===== src/rtl/counter_checker_sat_counter.sv =====
// sat_counter: statistics counter that sticks at all-ones; clr wins over inc.
module sat_counter #(
  parameter int W = 16
) (
  input  logic         clk,
  input  logic         rst,
  input  logic         clr,
  input  logic         inc,
  output logic [W-1:0] q
);
  logic [W-1:0] r_q;
  always_ff @(posedge clk or posedge rst) begin
    if (rst) r_q <= '0;
    else if (clr) r_q <= '0;
    else if (inc && !(&r_q)) r_q <= r_q + W'(1);
  end
  assign q = r_q;
endmodule


===== config.mk =====
export PLATFORM = ihp-sg13g2
export DESIGN_NAME = sat_counter
export DESIGN_NICKNAME = d
export VERILOG_FILES = /design/src/rtl/counter_checker_sat_counter.sv
export SDC_FILE = /design/constraint.sdc
export NUM_CORES = 1
export LEC_CHECK = 0
export BUFFER_PORTS_ARGS = -buffer_cell sg13g2_buf_1
export CORE_AREA = 25 25 88 91
export DETAILED_ROUTE_END_ITERATION = 7
export DIE_AREA = 0 0 113 116
export REMOVE_ABC_BUFFERS = 1
export SLEW_MARGIN = 20
export SYNTH_ARGS = -nofsm -noshare
export SYNTH_HDL_FRONTEND = slang
export SYNTH_SLANG_ARGS = --single-unit

===== constraint.sdc =====
create_clock -name clk -period 3.3 [get_ports clk]
set_clock_uncertainty 0.05 [all_clocks]
set_input_delay 0.165 -clock clk [delete_from_list [all_inputs] [get_ports clk]]
set_output_delay 0.165 -clock clk [all_outputs]
set_load 0.02 [all_outputs]

==> out/metrics.csv, run 1 <==
metric,value,unit
clkPwrFrac,0.205,
grt.total_usage,0.03695,
arrival,1430,ps
postCtsSetupBuffers,0,
cts_hold_buf,0,
wl,3304,microns
ant_nets,0,
ctsResizeCount,0,
antenna_found_initial,0,
tritoncts,done,
critPathLaunchType,flop,
diodes,0,
route.detailed.drc,0,
grt_pass1_vias,818,
overflow,0,
die-width,113,microns
synthTopCellsByArea,"dfrbpq_1 51%, a21oi_1 11%, nand4_1 5.0%, o21ai_1 4.7%, nand3_1 3.5%",
finalCriticalPeriod,1411,ps
ios,20,
cap_viol_max_count,0,
cellPowerDensity,199.8,nW/um^2
combPwrFrac,0.035,
synth-main-ff-cell,dfrbpq_1,
cts_buffer_depth,2,
synth.avg_cell_area,16.20,sq um
netlist_area,1539,sq um
num_vias,837,
synth_cells,95,
wire_per_inst,27.08,microns
switchingPower,0.00005188,W
drt_pass1_iterations,4,
setup_viol,0,
synth-seq-cells,16,
dpl.hpwl,2565,microns
start_util,0.3837,
ff2ff_path_depth,5,
nWellTaps,0,
fmax,708.9,MHz
ir_worst_vdd,533.8,uV
routabilityCongestion,0.5041,
crit_path_max_fanout,8,
final_net_count,128,
vias_per_cell,6.861,
grt_max_degree,9,
synth.top_cell.area_share,0.5094,
syn_to_final_growth,13.21,%
switching_share,0.1491,
ctsHtreeMaxLevel,2,
leakage,144.4,nW
ys_types,18,
clk_pin_slew_worst_paths,50,ps
fp.dieH,116,microns
clkLatencyLatePin,180,ps
relSlewSlack,0.8735,
first_iter_violations,69,
grt_pass1_wl,5277,microns
root_buffer,buf_2,
power,0.0003480,W
cp-endpoint,q[14],
p_int,0.0002960,W
rsz0062_at_grt,no,
pwr-share-seq,0.759,
status,finished clean,
startpoint,q[0],
slew_viol_final,0,
crit_type,reg2reg,
seq_area_frac_synth,0.5094,
core_region_area,4010,sq um
port_buffers,19,
drive_above_1_share,0.04918,
final_cell_mix,"25 x buf_1, 19 x a21oi_1, 16 x dfrbpq_1, 8 x o21ai_1",
die-area,13110,sq um
cts-buffers-inserted,5,
hold_violations,0,
r2r_slack,1890,ps
yosysTopAreaCell,dfrbpq_1,
worstPathRequired,3310,ps
hold_class,in2async,
cts.sinks,16,
worstReg2RegEnd,q[14],
post-route-period-util,0.4274,
num_rows,17,
drv_fanout,0,
largest_reg_flops,16,
final_common_cell,buf_1,
yosysWarningCount,1,
r2r_start,q[0],
setup_tns,0,ps
critPathCaptureType,flop,
tightest_slew,317.3,ps
-- logic make-up after synthesis --
| kind of cell | count (synthesis) | synth area share |
|---|---|---|
| simple gates | 40 | 0.2677 |
| buf+inv | 10 | 0.04009 |
| compound gates | 27 | 0.1592 |
| mux | 2 | 0.02358 |
| flops | 16 | 0.5094 |
-- Yosys cell counts, types with 3 or more instances --
cell and n:
dfrbpq_1 16, inv_1 7, nand4_1 7, nand2_1 4
nor2b_1 5, a21oi_1 19, o21ai_1 8, nand3_1 6
nor2_1 3, or3_1 3, nor3_1 6, and4_1 3
-- cell type report --
| cell class | instances | area (sq um) |
|---|---|---|
| fillers | 258 | 2268 |
| flip-flops and latches | 16 | 783.8 |
| multi-input cells | 69 | 693.1 |
| clock buffers | 5 | 45.36 |
| repair buffers | 25 | 181.4 |
| inverters | 7 | 38.10 |
-- how the worst min path moves through the flow --
stage | start | to | slack, ps | depth (start not counted)
after floorplan | clr | q[13] | 170 | 1
after global placement | q[15] | q[15] | 260 | 2
after detailed placement | q[10] | q[10] | 270 | 1
after CTS | rst | q[9] | 150 | 2
after global routing | rst | q[9] | 140 | 2
final | rst | q[9] | 150 | 2
-- critical path, stage by stage (launching register included) --
cell and delay [ps]:
dfrbpq_1 190, buf_1 150, nand4_1 280, nor4_2 290, nand3_1 170, mux2_1 160
-- power groups by stage --
stage          sequential [W]   clock, W  combinational [W]
2_1_floorplan        0.000270          0         0.00000391
3_3_place_gp         0.000268          0          0.0000122
3_5_place_dp         0.000268          0          0.0000123
4_1_cts              0.000264  0.0000724          0.0000124
5_1_grt              0.000264  0.0000801          0.0000137
6_report             0.000264  0.0000715          0.0000122
-- metrics by stage --
step	cell area (sq um)	setup slack [ps]	std cells	hold slack, ps	util
2_1_floorplan	1515	1986	92	167.7	-
3_3_place_gp	1696	1981	117	262.8	0.4231
3_5_place_dp	1696	1928	117	270.6	0.4231
4_1_cts	1742	1911	122	148.9	0.4344
5_1_grt	1742	1807	122	143.3	0.4344
6_report	1742	1889	122	152.8	0.4344
-- per-layer routing --
layer	vias up	share of wire	global-route usage	routed length [microns]
Metal1	417	-	-	-
Metal4	0	0.025	0.001406	81
Metal3	18	0.48	0.05907	1586
Metal5	-	0	0	0
Metal2	402	0.49	0.09037	1635
Note: power is estimated with default switching activity, not from simulation.
==> inputs of run 2 (changes only) <==
==> constraint.sdc (replaced) <==
create_clock -name clk -period 1.2 [get_ports clk]
set_clock_uncertainty 0.05 [all_clocks]
set_input_delay 0.06 -clock clk [delete_from_list [all_inputs] [get_ports clk]]
set_output_delay 0.06 -clock clk [all_outputs]
set_load 0.02 [all_outputs]
==> run 2 against run 1 <==
Via count increased by 2.0%. Setup slack got worse by 1800 ps. Utilization increased by 3.8 points. Hold slack got worse by 100 ps. Clock power increased to 2.6 times the previous value. Sequential cell count unchanged. Critical path depth increased by 1. Register-to-register slack got worse by 1800 ps. Wire length decreased by 1.5%. Count of clock-buffer cells in the layout unchanged. Non-clock buffer count increased by 18. Final cell count increased by 15%. Critical endpoint is now q[13]. Largest power group unchanged.
==> out/metrics.csv, run 2 (synthesized netlist as in run 1, its figures left out) <==
metric,value,unit,change
die-area,13110,sq um,unchanged
cp_top_family,simple AND/OR/NAND/NOR gates,,
final_cell_mix,"39 x buf_1, 19 x a21oi_1, 16 x dfrbpq_1, 8 x o21ai_1, 8 x buf_2",,
grt_pass1_wl,4896,microns,-7.2%
path_buf_inv,2,,+1
ios,20,,unchanged
die-width,113,microns,unchanged
pwr-share-seq,0.766,,+0.007
crit_path_max_fanout,4,,-4
worstPathRequired,1200,ps,-2110 ps
start_util,0.3837,,unchanged
crit_chain,nand4_1 > buf_2 > nor4_2 > buf_1 > nand3b_1 > a21oi_1,,
crit_type,reg2reg,,
tightest_slew,221.7,ps,-95.61 ps
finalCriticalPeriod,1132,ps,-278.9 ps
power,0.0009504,W,+170%
hold_violations,0,,unchanged
num_vias,854,,+2.0%
post-route-util,0.4719,,+0.03756
slowest_stage,dfrbpq_1,,
route.detailed.drc,0,,unchanged
drive_above_1_share,0.07857,,+0.02939
critPathLaunchType,flop,,
placed_area,1785,sq um,+5.2%
final_net_count,146,,+14%
syn_to_final_growth,23.00,%,
dpl.hpwl,2609,microns,+1.7%
port_buffers,19,,unchanged
switchingPower,0.0001349,W,+160%
fp.dieH,116,microns,unchanged
antenna_found_initial,0,,unchanged
dp_cells,129,,+10%
grt_pass1_vias,799,,-2.3%
r2r_slack,70,ps,-1820 ps
final_area,1892,sq um,+8.6%
grt_max_degree,9,,unchanged
ant_nets,0,,unchanged
cts-buffers-inserted,5,,unchanged
fill_cells,262,,+1.6%
status,finished clean,,
vias_per_cell,6.100,,-11%
routabilityCongestion,0.5092,,+1.0%
drv_fanout,0,,unchanged
tritoncts,done,,
critPathCaptureType,flop,,
overflow,0,,unchanged
num_rows,17,,unchanged
wire_per_inst,23.24,microns,-14%
hold_class,in2reg,,
ctsHtreeMaxLevel,2,,unchanged
core_region_area,4010,sq um,unchanged
combPwrFrac,0.035,,about the same
fmax,883.6,MHz,+25%
clkPwrFrac,0.199,,-0.006
nWellTaps,0,,unchanged
cts_buffer_depth,2,,unchanged
post-route-period-util,0.9431,,+0.5156
arrival,1130,ps,-300 ps
root_buffer,buf_2,,
slew_viol_final,0,,unchanged
first_iter_violations,65,,-5.8%
largest_reg_flops,16,,unchanged
cap_viol_max_count,0,,unchanged
clkLatencyLatePin,180,ps,about the same
clk_pin_slew_worst_paths,50,ps,about the same
max_stage_delay,230,ps,-60 ps
setup_viol,0,,unchanged
layoutNonFillerInstCount,140,,+15%
p_int,0.0008154,W,+180%
cellPowerDensity,502.2,nW/um^2,+150%
wl,3254,microns,-1.5%
diodes,0,,unchanged
ir_worst_vdd,3038,uV,+470%
final_common_cell,buf_1,,
setup_tns,0,ps,unchanged
cts.sinks,16,,unchanged
rsz0062_at_grt,no,,
relSlewSlack,0.9116,,+0.03813
leakage,133.8,nW,-7.3%
switching_share,0.1419,,-0.007146
drt_pass1_iterations,4,,unchanged
grt.total_usage,0.03436,,-0.002583
[run 2: changes by cell type in the layout (fill, tap and decap cells not counted)]
cell,before,now
buf_4,0,1
buf_2,5,8
nor3_1,6,5
nor3_2,0,1
buf_1,25,39
[run 2: through the flow]
step / setup WS (ps) / hold slack (ps)
3_5_place_dp: 6.444 / 232.7
6_report: 68.31 / 48.20
3_3_place_gp: 76.74 / 226.6
4_1_cts: 34.20 / 41.07
5_1_grt: 10.13 / 40.66
2_1_floorplan: -114.1 / 62.72
[run 2: timing repair]
item                                    CTS  global route
endpoints found under the setup margin    2             5
pin swaps                                 1             3
gates resized for setup                   0             1
setup buffers                             2             4
hold buffers                              0             0
[run 2: layout make-up]
cell class	instances	area (sq um)	area share
multi-input cells	69	700.4	0.3701
inverters	7	38.10	0.02013
flip-flops and latches	16	783.8	0.4142
clock buffers	5	45.36	0.02397
repair buffers	43	324.8	0.1716
[run 2: worst paths after layout]
kind,depth (start not counted),from,end
worst max register to register,6,q[6],q[13]
worst min register to register,1,q[10],q[10]
worst min-delay path,2,clr,q[5]
min in group asynchronous,2,rst,q[15]
worst max-delay path,6,q[6],q[13]
max in group asynchronous,3,rst,q[12]
[run 2: power by group through the flow]
stage	Sequential [W]	Clock, W	Combinational [W]
after floorplan	0.000741	0	0.0000107
after global placement	0.000737	0	0.0000336
after detailed placement	0.000738	0	0.0000338
after CTS	0.000727	0.000196	0.0000340
after global routing	0.000726	0.000219	0.0000377
final	0.000728	0.000189	0.0000331
[run 2: worst register-to-register path, stage delays in order (launching register included)]
cell and delay [ps]:
dfrbpq_1 230, nand4_1 130, buf_2 120, nor4_2 180, buf_1 130, nand3b_1 90, a21oi_1 80
[run 2: routing by layer]
layer	up-vias	wire, microns	GRT usage
Metal4	0	64	0
Metal3	19	1572	0.06019
Metal5	-	0	0
Metal2	379	1617	0.07876
Metal1	456	-	-
